===== src/rtl/periph_bus_arbiter_pkg.sv =====
// Shared types for the peripheral bus arbiter: decode targets, FSM states, address pages.
// Pure declarations: no latency and no backpressure.
package periph_bus_pkg;

  typedef enum logic [1:0] {TGT_NONE, TGT_SEG, TGT_GPIO, TGT_CNT} tgt_e;
  typedef enum logic [1:0] {ST_IDLE, ST_ACCESS, ST_RESP} state_e;

  localparam logic [3:0] PAGE_SEG = 4'he;
  localparam logic [3:0] PAGE_IO  = 4'hf;

endpackage


===== src/rtl/periph_bus_arbiter_if.sv =====
// Master request/response port and device-side strobe bundle of the peripheral bus.
// Signal bundles only: no latency; a master holds req until it sees its ready pulse.
interface periph_mst_if #(
  parameter int DATA_W = 32,
  parameter int ADDR_W = 32
);
  logic              req;
  logic              we;
  logic [ADDR_W-1:0] addr;
  logic [DATA_W-1:0] wdata;
  logic              ready;
  logic [DATA_W-1:0] rdata;

  modport master (output req, we, addr, wdata, input ready, rdata);
  modport slave  (input req, we, addr, wdata, output ready, rdata);
endinterface

interface periph_dev_if #(
  parameter int DATA_W = 32
);
  logic [DATA_W-1:0] per_wdata;
  logic              seg_we;
  logic              seg_re;
  logic              gpio_we;
  logic              cnt_we;
  logic [DATA_W-1:0] seg_rdata;
  logic [DATA_W-1:0] gpio_rdata;
  logic [DATA_W-1:0] cnt_rdata;

  modport master (output per_wdata, seg_we, seg_re, gpio_we, cnt_we,
                  input seg_rdata, gpio_rdata, cnt_rdata);
  modport slave  (input per_wdata, seg_we, seg_re, gpio_we, cnt_we,
                  output seg_rdata, gpio_rdata, cnt_rdata);
endinterface


===== src/rtl/periph_bus_arbiter_decode.sv =====
// Combinational address-to-device decode on the top nibble and bit 2 of the address.
// Zero latency, no backpressure.
module periph_addr_decode
  import periph_bus_pkg::*;
#(
  parameter int ADDR_W = 32
) (
  input  logic [ADDR_W-1:0] i_addr,
  output tgt_e              o_tgt
);

  logic w_unused;
  assign w_unused = ^{i_addr[ADDR_W-5:3], i_addr[1:0]};

  always_comb begin
    o_tgt = TGT_NONE;
    if (i_addr[ADDR_W-1 -: 4] == PAGE_SEG) begin
      o_tgt = TGT_SEG;
    end else if (i_addr[ADDR_W-1 -: 4] == PAGE_IO) begin
      o_tgt = i_addr[2] ? TGT_CNT : TGT_GPIO;
    end
  end

endmodule


===== src/rtl/periph_bus_arbiter.sv =====
// Round-robin two-master arbiter issuing single-cycle device strobes; req->strobe 1 cycle, ->ready 2 cycles.
// One access per 3 cycles; the losing master simply keeps req high and is served next.
module periph_bus_arbiter
  import periph_bus_pkg::*;
#(
  parameter int                DATA_W        = 32,
  parameter int                ADDR_W        = 32,
  parameter logic [DATA_W-1:0] UNMAPPED_DATA = '0
) (
  input  logic         clk,
  input  logic         rstn,
  periph_mst_if.slave  m0,
  periph_mst_if.slave  m1,
  periph_dev_if.master dev,
  output logic         err,
  output logic         grant
);

  state_e              r_state;
  state_e              w_next;
  logic                r_grant;
  logic                r_last;
  logic                r_we;
  logic [ADDR_W-1:0]   r_addr;
  logic [DATA_W-1:0]   r_wdata;
  logic [DATA_W-1:0]   r_rdata;
  logic                w_any;
  logic                w_win;
  tgt_e                w_tgt;

  assign w_any = m0.req | m1.req;
  // On a tie the master that was not served last wins; r_last resets to 1 so m0 wins first.
  assign w_win = (m0.req & m1.req) ? ~r_last : m1.req;

  periph_addr_decode #(.ADDR_W(ADDR_W)) u_decode (
    .i_addr (r_addr),
    .o_tgt  (w_tgt)
  );

  always_ff @(posedge clk or negedge rstn) begin
    if (!rstn) begin
      r_state <= ST_IDLE;
    end else begin
      r_state <= w_next;
    end
  end

  always_ff @(posedge clk or negedge rstn) begin
    if (!rstn) begin
      r_grant <= 1'b0;
      r_last  <= 1'b1;
      r_we    <= 1'b0;
      r_addr  <= '0;
      r_wdata <= '0;
      r_rdata <= '0;
    end else begin
      case (r_state)
        ST_IDLE: begin
          if (w_any) begin
            r_grant <= w_win;
            r_we    <= w_win ? m1.we    : m0.we;
            r_addr  <= w_win ? m1.addr  : m0.addr;
            r_wdata <= w_win ? m1.wdata : m0.wdata;
          end
        end
        ST_ACCESS: begin
          if (r_we) begin
            r_rdata <= '0;
          end else begin
            case (w_tgt)
              TGT_SEG:  r_rdata <= dev.seg_rdata;
              TGT_GPIO: r_rdata <= dev.gpio_rdata;
              TGT_CNT:  r_rdata <= dev.cnt_rdata;
              default:  r_rdata <= UNMAPPED_DATA;
            endcase
          end
        end
        ST_RESP: r_last <= r_grant;
        default: ;
      endcase
    end
  end

  always_comb begin
    w_next      = r_state;
    dev.seg_we  = 1'b0;
    dev.seg_re  = 1'b0;
    dev.gpio_we = 1'b0;
    dev.cnt_we  = 1'b0;
    m0.ready    = 1'b0;
    m1.ready    = 1'b0;
    err         = 1'b0;
    case (r_state)
      ST_IDLE: begin
        if (w_any) w_next = ST_ACCESS;
      end
      ST_ACCESS: begin
        dev.seg_we  = r_we  && (w_tgt == TGT_SEG);
        dev.seg_re  = !r_we && (w_tgt == TGT_SEG);
        dev.gpio_we = r_we  && (w_tgt == TGT_GPIO);
        dev.cnt_we  = r_we  && (w_tgt == TGT_CNT);
        w_next      = ST_RESP;
      end
      ST_RESP: begin
        m0.ready = !r_grant;
        m1.ready = r_grant;
        err      = (w_tgt == TGT_NONE);
        w_next   = ST_IDLE;
      end
      default: w_next = ST_IDLE;
    endcase
  end

  assign m0.rdata      = m0.ready ? r_rdata : '0;
  assign m1.rdata      = m1.ready ? r_rdata : '0;
  assign grant         = r_grant;
  assign dev.per_wdata = r_wdata;

endmodule


===== src/flat_wrapper.sv =====
// flat-port wrapper written by rule: the top's interface ports become plain ports
module periph_bus_arbiter_flat import periph_bus_pkg::*;
#(
  parameter int                DATA_W        = 32,
  parameter int                ADDR_W        = 32,
  parameter logic [DATA_W-1:0] UNMAPPED_DATA = '0
)
  (clk, rstn, err, grant, m0_req, m0_we, m0_addr, m0_wdata, m0_ready, m0_rdata, m1_req, m1_we, m1_addr, m1_wdata, m1_ready, m1_rdata, dev_per_wdata, dev_seg_we, dev_seg_re, dev_gpio_we, dev_cnt_we, dev_seg_rdata, dev_gpio_rdata, dev_cnt_rdata);
  periph_mst_if #(.DATA_W(DATA_W), .ADDR_W(ADDR_W)) m0_i ();
  periph_mst_if #(.DATA_W(DATA_W), .ADDR_W(ADDR_W)) m1_i ();
  periph_dev_if #(.DATA_W(DATA_W)) dev_i ();
  input  logic clk;
  input  logic rstn;
  output logic err;
  output logic grant;
  input wire logic [$bits(m0_i.req)-1:0] m0_req;
  input wire logic [$bits(m0_i.we)-1:0] m0_we;
  input wire logic [$bits(m0_i.addr)-1:0] m0_addr;
  input wire logic [$bits(m0_i.wdata)-1:0] m0_wdata;
  output wire logic [$bits(m0_i.ready)-1:0] m0_ready;
  output wire logic [$bits(m0_i.rdata)-1:0] m0_rdata;
  input wire logic [$bits(m1_i.req)-1:0] m1_req;
  input wire logic [$bits(m1_i.we)-1:0] m1_we;
  input wire logic [$bits(m1_i.addr)-1:0] m1_addr;
  input wire logic [$bits(m1_i.wdata)-1:0] m1_wdata;
  output wire logic [$bits(m1_i.ready)-1:0] m1_ready;
  output wire logic [$bits(m1_i.rdata)-1:0] m1_rdata;
  output wire logic [$bits(dev_i.per_wdata)-1:0] dev_per_wdata;
  output wire logic [$bits(dev_i.seg_we)-1:0] dev_seg_we;
  output wire logic [$bits(dev_i.seg_re)-1:0] dev_seg_re;
  output wire logic [$bits(dev_i.gpio_we)-1:0] dev_gpio_we;
  output wire logic [$bits(dev_i.cnt_we)-1:0] dev_cnt_we;
  input wire logic [$bits(dev_i.seg_rdata)-1:0] dev_seg_rdata;
  input wire logic [$bits(dev_i.gpio_rdata)-1:0] dev_gpio_rdata;
  input wire logic [$bits(dev_i.cnt_rdata)-1:0] dev_cnt_rdata;
  assign m0_i.req = m0_req;
  assign m0_i.we = m0_we;
  assign m0_i.addr = m0_addr;
  assign m0_i.wdata = m0_wdata;
  assign m0_ready = m0_i.ready;
  assign m0_rdata = m0_i.rdata;
  assign m1_i.req = m1_req;
  assign m1_i.we = m1_we;
  assign m1_i.addr = m1_addr;
  assign m1_i.wdata = m1_wdata;
  assign m1_ready = m1_i.ready;
  assign m1_rdata = m1_i.rdata;
  assign dev_per_wdata = dev_i.per_wdata;
  assign dev_seg_we = dev_i.seg_we;
  assign dev_seg_re = dev_i.seg_re;
  assign dev_gpio_we = dev_i.gpio_we;
  assign dev_cnt_we = dev_i.cnt_we;
  assign dev_i.seg_rdata = dev_seg_rdata;
  assign dev_i.gpio_rdata = dev_gpio_rdata;
  assign dev_i.cnt_rdata = dev_cnt_rdata;
  periph_bus_arbiter #(.DATA_W(DATA_W), .ADDR_W(ADDR_W), .UNMAPPED_DATA(UNMAPPED_DATA)) u_core (.clk(clk), .rstn(rstn), .m0(m0_i), .m1(m1_i), .dev(dev_i), .err(err), .grant(grant));
endmodule

===== config.mk =====
export PLATFORM = asap7
export DESIGN_NAME = periph_bus_arbiter_flat
export DESIGN_NICKNAME = d
export VERILOG_FILES = /design/src/rtl/periph_bus_arbiter_pkg.sv /design/src/rtl/periph_bus_arbiter_if.sv /design/src/rtl/periph_bus_arbiter_decode.sv /design/src/rtl/periph_bus_arbiter.sv /design/src/flat_wrapper.sv
export SDC_FILE = /design/constraint.sdc
export NUM_CORES = 1
export LEC_CHECK = 0
export BUFFER_PORTS_ARGS = -buffer_cell BUFx3_ASAP7_75t_R
export CORE_MARGIN = 1.2
export CORE_UTILIZATION = 30
export CORNER = TC
export CTS_CLUSTER_DIAMETER = 50
export DETAILED_ROUTE_END_ITERATION = 16
export PLACE_DENSITY_LB_ADDON = 0.05
export SKIP_CTS_REPAIR_TIMING = 1
export SYNTH_ARGS = -nofsm -noshare
export SYNTH_HDL_FRONTEND = slang
export SYNTH_SLANG_ARGS = --single-unit

===== constraint.sdc =====
# times in ps, capacitances in fF
create_clock -name clk -period 728 [get_ports clk]
set_clock_uncertainty 5 [all_clocks]
set_input_delay 182 -clock clk [delete_from_list [all_inputs] [get_ports clk]]
set_output_delay 182 -clock clk [all_outputs]
set_load 2 [all_outputs]

# --- After elaboration in Yosys (flattened, before gate mapping) ---
# Cells that the tools add are included.
op_classes:
  n_eq_ne: 8
  muxes: 20
  n_bitwise: 3
  reduce_logical: 9
ops:
  columns: ["operator", "count"]
  rows:
  - ["32-bit 2-to-1 mux", 5]
  - ["32-bit one-hot mux with 3 select lines", 1]
  - ["1-bit 2-to-1 mux", 10]
  - ["4-bit == test, second input constant", 2]
  - ["2-bit == test, second input constant", 3]
  - ["2-bit 2-to-1 mux", 3]
  - ["2-bit by 1-bit == test with 1-bit output, second input constant", 2]
  - ["1-bit logical AND", 4]
  - ["2-bit logical NOT", 2]
  - ["2-bit one-hot mux with 2 select lines", 1]
  - ["1-bit logical NOT", 2]
  - ["2-bit by 1-bit != test with 1-bit output, second input constant", 1]
  - ["2-bit AND reduction", 1]
  - ["1-bit AND", 1]
  - ["1-bit inverter", 1]
  - ["1-bit bitwise OR", 1]
totals:
  register_bits: 101
  inputBits: 230
  out_inout_bits: 104
  word_cells: 47

# --- Logic depth before layout (Yosys ltp) ---
# Gate-level depths: netlist of the first run.
depth:
  ltp_word: 6
  depth_mapped: 6
  ltp_nobuf: 4

# --- By module ---
# Synthesis of the first run repeated with hierarchy kept, for this count alone.
unflattened:
  hier_cells: 643
  area_unflattened_um2: 89.477
by_module_without_submodules:
  columns: ["mod", "instances", "cells_per_inst", "area_per_inst_um2", "seq_area_each_um2"]
  rows:
  - ["periph_bus_arbiter", 1, 639, 89.157, 38.287]
  - ["periph_addr_decode", 1, 4, 0.321, 0.000]

# --- Worst setup path before layout of the first run ---
# No wires, ideal clock.
synth_timing:
  path_type: "reg-to-output"
  from: "register u_core.r_state[0]"
  to: "output dev_gpio_we"
  t_arrival_ps: 218.0
  t_required_ps: 541.0
  slack_ps: 323.0
  stages_incl_launch_ff: 6
  n_path_buf: 2
  path_cell_list: "DFFASRHQNx1 -> INVx1 -> AND2x2 -> BUFx12f -> BUFx2 -> AND4x1"
synth_between:
  elab_chain_len: 2
synth_rtl:
  columns: ["item", "line", "rtl"]
  rows:
  - ["start: declaration", "periph_bus_arbiter.sv:19", "state_e r_state;"]
  - ["start signal: assignment", "periph_bus_arbiter.sv:44", "r_state <= w_next;"]
  - ["2-bit by 1-bit == test with 1-bit output", "periph_bus_arbiter.sv:93", "case (r_state)"]
  - ["1-bit 2-to-1 mux", "periph_bus_arbiter.sv:93", null]
  - ["end: declaration", "flat_wrapper.sv:31", "output wire logic [$bits(dev_i.gpio_we)-1:0] dev_gpio_we;"]
# Every way passes these cells.

# --- Worst setup path in the final report of the first run ---
layout_timing:
  from: "register u_core.r_state[0]"
  to: "output m0_rdata[28]"
layout_between:
  elab_chain_len: 3
layout_rtl:
  columns: ["item", "line", "rtl"]
  rows:
  - ["2-bit == test", "periph_bus_arbiter.sv:93", null]
  - ["1-bit 2-to-1 mux", "periph_bus_arbiter.sv:93", null]
  - ["32-bit 2-to-1 mux", "periph_bus_arbiter.sv:114", "assign m0.rdata = m0.ready ? r_rdata : '0;"]
  - ["end: declaration", "flat_wrapper.sv:21", "output wire logic [$bits(m0_i.rdata)-1:0] m0_rdata;"]
# Every way passes these cells.

==> results of run 1 <==
==> worst register-to-register path: cells and delay by family, from the launching register on <==
kind            cells  stage delay, ps
compound gates      3             165
buf+inv             2             119
flops               1              58
==> worst max-delay path by stage <==
stage / end / slack [ps] / startpoint
6_report: m0_rdata[28] / 179 / u_core.r_state[0]
5_1_grt: m0_rdata[12] / 157 / u_core.r_state[0]
4_1_cts: m0_rdata[12] / 172 / u_core.r_state[0]
3_5_place_dp: u_core.dev.per_wdata[0] / 218 / m0_req
3_3_place_gp: u_core.dev.per_wdata[0] / 219 / m0_req
2_1_floorplan: dev_gpio_we / 323 / u_core.r_state[0]
==> Yosys cell counts <==
cell type / count / share of area
AOI221x1: 27 / 0.076
NOR2x1: 71 / 0.086
BUFx4f: 2 / 0.0032
OAI21x1: 2 / 0.0032
INVx2: 1 / 0.00081
AO21x2: 5 / 0.0071
AND2x2: 4 / 0.0048
OAI22x1: 27 / 0.054
TIEHIx1: 1 / 0.00060
BUFx10: 1 / 0.0028
AND4x1: 28 / 0.039
AND3x1: 3 / 0.0036
AO21x1: 1 / 0.0012
OR5x1: 1 / 0.0016
BUFx8: 1 / 0.0024
BUFx2: 38 / 0.038
OA211x2: 38 / 0.061
NOR2x2: 2 / 0.0040
BUFx12f: 2 / 0.0073
BUFx6f: 3 / 0.0060
BUFx4: 2 / 0.0028
DFFASRHQNx1: 74 / 0.39
OA21x2: 2 / 0.0028
BUFx3: 4 / 0.0048
AOI21x1: 38 / 0.061
AOI211x1: 38 / 0.092
AO222x2: 5 / 0.012
OR3x1: 3 / 0.0036
INVx1: 45 / 0.027
OR4x2: 1 / 0.0016
==> logic make-up after synthesis <==
logic type / count (synthesis) / synth area share
other: 1 / 0.000604
AND/OR/NAND/NOR: 113 / 0.145
AO/OA/AOI/OAI: 183 / 0.371
flip-flops: 74 / 0.388
buffers and inverters: 99 / 0.0957
==> registers in the layout (all words and copies together) (netlist names) <==
register	flops
u_core.dev.per_wdata	32
u_core.grant	1
u_core.r_addr	5
u_core.r_last	1
u_core.r_rdata	32
u_core.r_state	2
u_core.r_we	1
==> power breakdown <==
| group | internal, W | switching, W | total, W |
|---|---|---|---|
| clock network | 0.0000350 | 0.0000432 | 0.0000782 |
| logic | 0.000143 | 0.000229 | 0.000373 |
| registers | 0.000189 | 0.0000545 | 0.000243 |
| total | 0.000367 | 0.000327 | 0.000694 |
==> metal layers <==
layer	part of all wire	global-route usage	vias to the layer above
M1	-	-	2301
M2	0.38	0.182	3378
M3	0.42	0.148	454
M4	0.14	0.0497	140
M5	0.060	0.0337	0
M6	0	0	0
M7	0	0	-
==> through the flow <==
stage	setup WS (ps)	total power, W	std cells	cell area [um^2]	hold WS (ps)
floorplan	323	0.000532	543	75.6	51.2
global placement	219	0.000620	891	99.3	53.1
detailed placement	218	0.000623	891	99.3	53.1
CTS	172	0.000701	907	101	52.6
global route	157	0.000727	907	101	54.0
finish	179	0.000694	907	101	51.5
==> layout make-up <==
class | count | area (um^2) | share of cell area
Clock buffer | 12 | 1.34 | 0.0133
Clock inverter | 4 | 0.306 | 0.00303
Inverter | 46 | 2.03 | 0.0201
Multi-Input combinational cell | 296 | 37.3 | 0.370
Sequential cell | 74 | 28.1 | 0.278
Tap cell | 112 | 3.27 | 0.0324
Tie cell | 74 | 3.24 | 0.0321
Timing Repair Buffer | 289 | 25.3 | 0.251
==> reports/qor.csv, run 1 <==
metric;value;unit
final_common_cell;BUFx3;
ctsHtreeMaxLevel;3;
r2r_start;u_core.r_last;
worstPathMaxFanout;23;
most-common-layout-cells;BUFx3, DFFASRHQNx1, TIEHIx1;
fp.coreArea;234;um^2
io_buffers;279;
hold_path.class;flop to flop;
grt_setup_unrepaired;false;
drv_slew;0;
fmax;1820;MHz
design.die.area;321;um^2
ys_types;30;
finalCriticalPeriod;549;ps
p_leak;76.3;nW
timing.rr.end;u_core.dev.per_wdata[8];
ant_nets;0;
grt_pass1_vias;6030;
drive_gt1_frac;0.457;
p_per_area;6880;nW/um^2
wl_m3;951;um
ir_worst_vdd;0.00210;V
hold_end;u_core.dev.per_wdata[27];
grt.total_usage;0.0834;
clock_latency;63;ps
reg2reg_slack;362;ps
nNetsFinal;1020;
grt_pass1_wl;3.38;mm
cp_cell_sequence;INVx1, OR3x1, BUFx3, NOR2x1, BUFx3;
setup_viol;0;
grt-ovfl-total;0;
syn_avg_cell_area;0.154;um^2
hold_depth;1;
cts.sinks;74;
diodes;0;
cts_tree;done;
final.fill_count;1206;
slew_headroom;0.148;
syn_area;72.4;um^2
wl_m4;319;um
drt_iter0_drc;140;
die_w;17.9;um
r2r_cells;5;
fin_util;0.432;
num_rows;56;
post-route-period-util;0.754;
wl;2.25;mm
final_hold_viol_count;0;
maxCapViolCount;0;
worst_path_max_delay_cell;DFFASRHQNx1;
yosysWarningCount;1;
root_buffer;BUFx4;
viasPerCell;6.92;
cts_made_buffers;9;
first_pass_iters;4;
place_hpwl;1.71;mm
critPathBufInv;3;
num_vias;6273;
cp.depth;5;
clk_path_buf_depth;2;
area_growth;39.5;%
ys_ff_latch;74;
cts.reportedPaths.clkPinSlew;25;ps
status;finished, final reports clean;
cp-start-kind;flop;
finalSetupTns;0;ps
end_kind;output port;
cp_common_cell;BUFx3;
slowest_delay;75;ps
tightest_slew;273;ps
drc;0;
wl_m2;845;um
ys_seq_area_frac;0.388;
cp_top_family;buffers and inverters;
cp.arrival;362;ps
required;541;ps
synth_cells;470;
start_util;0.310;
min_from;u_core.dev.per_wdata[27];
wl_per_cell;2.48;um
io_pins;334;
crit_type;flop to output port;
gp_congestion;0.546;
grt_start_max_net_pins;75;
die_h;17.9;um
(Power assumes the default switching activity.)
==> inputs of run 2 (changes only) <==
==> constraint.sdc (replaced) <==
# times in ps, capacitances in fF
create_clock -name clk -period 462 [get_ports clk]
set_clock_uncertainty 5 [all_clocks]
set_input_delay 115.5 -clock clk [delete_from_list [all_inputs] [get_ports clk]]
set_output_delay 115.5 -clock clk [all_outputs]
set_load 2 [all_outputs]
==> reports/qor.csv, run 2 (synthesis results as in run 1) <==
metric;value;unit
grt_setup_unrepaired;false;
required;342;ps
p_leak;77.8;nW
drt_iter0_drc;93;
first_pass_iters;4;
most-common-layout-cells;BUFx3, DFFASRHQNx1, TIEHIx1;
cp_top_family;buffers and inverters;
fin_area;102;um^2
critPathBufInv;3;
diodes;0;
area_growth;40.6;%
viasPerCell;6.90;
worst_path_max_delay_cell;DFFASRHQNx1;
cts.sinks;74;
cp.depth;5;
root_buffer;BUFx4;
ctsHtreeMaxLevel;3;
die_h;17.9;um
power_switching;0.000521;W
place_hpwl;1.75;mm
clock_latency;64;ps
cts_tree;done;
cp_cell_sequence;INVx1, OR3x1, BUFx3, NOR2x1, BUFx3;
cts.reportedPaths.clkPinSlew;26;ps
end_kind;output port;
grt_start_max_net_pins;51;
drv_slew;0;
seqPwrFrac;0.349;
fmax;2370;MHz
worstPathMaxFanout;23;
min_from;u_core.dev.per_wdata[27];
placedCellCount;899;
wl;2.24;mm
ir_worst_vdd;0.00357;V
p_per_area;10800;nW/um^2
nNetsFinal;1028;
drc;0;
instances_no_fill;915;
clk_path_buf_depth;2;
start_util;0.310;
num_vias;6318;
finalSetupTns;0;ps
grt_pass1_vias;6076;
grt_pass1_wl;3.38;mm
gp_congestion;0.545;
p_int;0.000577;W
grt-ovfl-total;0;
status;finished, final reports clean;
slew_headroom;0.488;
final_hold_viol_count;0;
grt.total_usage;0.0830;
cp-start-kind;flop;
hold_end;u_core.dev.per_wdata[27];
p_comb_frac;0.539;
reg2reg_slack;141;ps
final_common_cell;BUFx3;
crit_type;flop to output port;
drive_gt1_frac;0.462;
maxCapViolCount;0;
hold_depth;1;
cp.arrival;301;ps
ant_nets;0;
cts_made_buffers;9;
finalCriticalPeriod;422;ps
post-route-period-util;0.913;
timing.rr.end;u_core.r_rdata[10];
cp_common_cell;BUFx3;
design.die.area;321;um^2
p_sw_frac;0.474;
p_clk_frac;0.112;
io_buffers;279;
num_rows;56;
r2r_start;u_core.r_addr[29];
hold_path.class;flop to flop;
setup_viol;0;
wl_per_cell;2.44;um
fp.coreArea;234;um^2
tightest_slew;164;ps
r2r_cells;5;
slowest_delay;76;ps
whs;51.4;ps
io_pins;334;
die_w;17.9;um
placed_area;100;um^2
## run 2: layer usage
metal  track usage  vias up  wire length [um]
M7               0        -                 0
M6               0        0                 0
M5          0.0310        0               134
M4          0.0538      137               321
M3           0.145      449               940
M2           0.182     3415               839
M1               -     2317                 -
## run 2: worst max path at each step
stage                       from                       end  slack, ps
2_1_floorplan  u_core.r_state[0]               dev_gpio_we        124
4_1_cts        u_core.r_state[0]              m0_rdata[13]         37
5_1_grt        u_core.r_state[0]              m0_rdata[13]         23
3_5_place_dp              m1_req  u_core.dev.per_wdata[25]        110
3_3_place_gp              m1_req  u_core.dev.per_wdata[25]        112
6_report       u_core.r_state[0]              m0_rdata[13]         40
## run 2: power groups by stage
stage               Combinational, W  Clock [W]  Sequential, W
global placement            0.000596          0       0.000388
floorplan                   0.000457          0       0.000380
finish                      0.000592   0.000123       0.000383
global route                0.000628   0.000132       0.000390
detailed placement          0.000597          0       0.000389
CTS                         0.000600   0.000126       0.000384
## run 2: area by class of cell
cell class	count	area (um^2)
fill	1220	132
multi-input combinational	296	37.3
sequential	74	28.1
timing repair buffer	297	26.2
tap	112	3.27
tie	74	3.24
inverter	46	2.03
clock buffer	11	1.17
clock inverter	5	0.467
## run 2: worst register-to-register path: cells and delay by family (launching register included)
kind | cells | stage delay (ps)
AO/OA/AOI/OAI | 2 | 55
buffers and inverters | 1 | 47
flip-flops | 1 | 79
AND/OR/NAND/NOR | 2 | 115
## run 2: per-stage QoR
stage / utilization / worst slack [ps] / total power, W
global placement: 0.429 / 112 / 0.000984
floorplan: - / 124 / 0.000838
finish: 0.436 / 40.1 / 0.00110
global route: 0.436 / 22.7 / 0.00115
CTS: 0.436 / 36.9 / 0.00111
detailed placement: 0.429 / 110 / 0.000987
==> inputs of run 3 (changes only) <==
--- a/config.mk
+++ b/config.mk
@@ -6,6 +6,7 @@
 export NUM_CORES = 1
 export LEC_CHECK = 0
 export BUFFER_PORTS_ARGS = -buffer_cell BUFx3_ASAP7_75t_R
+export CORE_ASPECT_RATIO = 2
 export CORE_MARGIN = 1.2
 export CORE_UTILIZATION = 30
 export CORNER = TC
==> constraint.sdc (replaced) <==
# times in ps, capacitances in fF
create_clock -name clk -period 480 [get_ports clk]
set_clock_uncertainty 5 [all_clocks]
set_input_delay 120 -clock clk [delete_from_list [all_inputs] [get_ports clk]]
set_output_delay 120 -clock clk [all_outputs]
set_load 2 [all_outputs]
==> reports/qor.csv, run 3 (synthesis results as in run 1) <==
metric;value;unit
status;finished, final reports clean;
busiest_layer;M2;
fp.coreArea;236;um^2
slew_headroom;0.333;
nNetsFinal;1023;
maxCapViolCount;0;
io_buffers;279;
wl;2.31;mm
gp_congestion;0.553;
cts_made_buffers;9;
m4_usage;0.0502;
die_h;24.4;um
hold_end;u_core.dev.per_wdata[8];
ant_nets;0;
hold_path.class;flop to flop;
tightest_slew;214;ps
grtUsagem3;0.155;
grt_start_max_net_pins;58;
cts_tree;done;
most-common-layout-cells;BUFx3, DFFASRHQNx1, TIEHIx1;
finalSetupTns;0;ps
final_hold_viol_count;0;
clock_latency;54;ps
slowest_delay;72;ps
die_w;13.4;um
start_util;0.307;
grt_setup_unrepaired;false;
place_hpwl;1.78;mm
r2r_cells;4;
worst_path_max_delay_cell;DFFASRHQNx1;
power_switching;0.000494;W
cts.sinks;74;
ir_worst_vdd;0.00313;V
grt_pass1_wl;3.45;mm
num_rows;80;
cts.reportedPaths.clkPinSlew;17;ps
grt-ovfl-total;0;
end_kind;output port;
grt.total_usage;0.0843;
reg2reg_slack;135;ps
cp_cell_sequence;INVx1, OR3x1, BUFx3, NOR2x1, BUFx3;
setup_viol;0;
root_buffer;BUFx8;
io_pins;334;
fin_util;0.439;
crit_type;flop to output port;
diodes;0;
drt_iter0_drc;87;
first_pass_iters;3;
viasPerCell;6.57;
finalCriticalPeriod;436;ps
hold_depth;1;
grt_pass1_vias;5889;
p_int;0.000601;W
wl_per_cell;2.42;um
cp.arrival;311;ps
final_common_cell;BUFx3;
p_clk_frac;0.147;
num_vias;6289;
drive_gt1_frac;0.458;
p_per_area;10600;nW/um^2
clk_path_buf_depth;2;
r2r_start;u_core.r_addr[29];
fmax;2290;MHz
cp-start-kind;flop;
design.die.area;326;um^2
worstPathMaxFanout;34;
ctsHtreeMaxLevel;3;
drc;0;
p_comb_frac;0.515;
post-route-period-util;0.908;
cp_common_cell;BUFx3;
p_sw_frac;0.451;
area_growth;42.9;%
required;355;ps
p_leak;77.9;nW
timing.rr.end;u_core.r_rdata[31];
min_from;u_core.dev.per_wdata[8];
drv_slew;0;
seqPwrFrac;0.338;
use_m2;0.180;
[run 3: per-stage QoR]
step                area (um^2)  power [W]  hold slack [ps]  cells  worst slack (ps)
global placement            101   0.000939             52.8    942               115
global route                103    0.00114             54.0    957              32.9
finish                      103    0.00110             52.1    957              44.1
detailed placement          101   0.000943             53.1    942               110
floorplan                  75.6   0.000806             51.2    543               137
CTS                         103    0.00111             53.0    957              47.5
[run 3: worst max path at each step]
stage / endpoint / slack [ps] / startpoint
floorplan: dev_gpio_we / 137 / u_core.r_state[0]
finish: m0_rdata[21] / 44 / u_core.r_state[0]
CTS: m0_rdata[5] / 48 / u_core.r_state[0]
global placement: m0_rdata[5] / 115 / u_core.r_state[0]
global route: m0_rdata[3] / 33 / u_core.r_state[0]
detailed placement: m0_rdata[5] / 110 / u_core.r_state[0]
[run 3: layer usage]
metal / share of wire / up-vias / routed length (um)
M1: - / 2306 / -
M7: 0 / - / 0
M4: 0.13 / 97 / 309
M3: 0.44 / 476 / 1030
M6: 0 / 0 / 0
M5: 0.055 / 0 / 127
M2: 0.37 / 3410 / 849
[run 3: worst max-delay path, delay by kind of cell, from the launching register on]
family        cells  cell delay (ps)
buf+inv           3              117
flops             1               72
simple gates      2               50
[run 3: final cells by class]
cell class,instances,area (um^2)
Clock buffer,14,2.38
Fill cell,1237,132
Multi-Input combinational cell,296,37.3
Clock inverter,1,0.0729
Sequential cell,74,28.1
Tap cell,160,4.67
Inverter,46,2.03
Tie cell,74,3.24
Timing Repair Buffer,292,25.6
[run 3: power by group through the flow]
| stage | combinational, W | clock, W | sequential (W) |
|---|---|---|---|
| 2_1_floorplan | 0.000440 | 0 | 0.000366 |
| 3_3_place_gp | 0.000565 | 0 | 0.000375 |
| 3_5_place_dp | 0.000569 | 0 | 0.000375 |
| 4_1_cts | 0.000569 | 0.000164 | 0.000372 |
| 5_1_grt | 0.000596 | 0.000171 | 0.000378 |
| 6_report | 0.000564 | 0.000161 | 0.000370 |
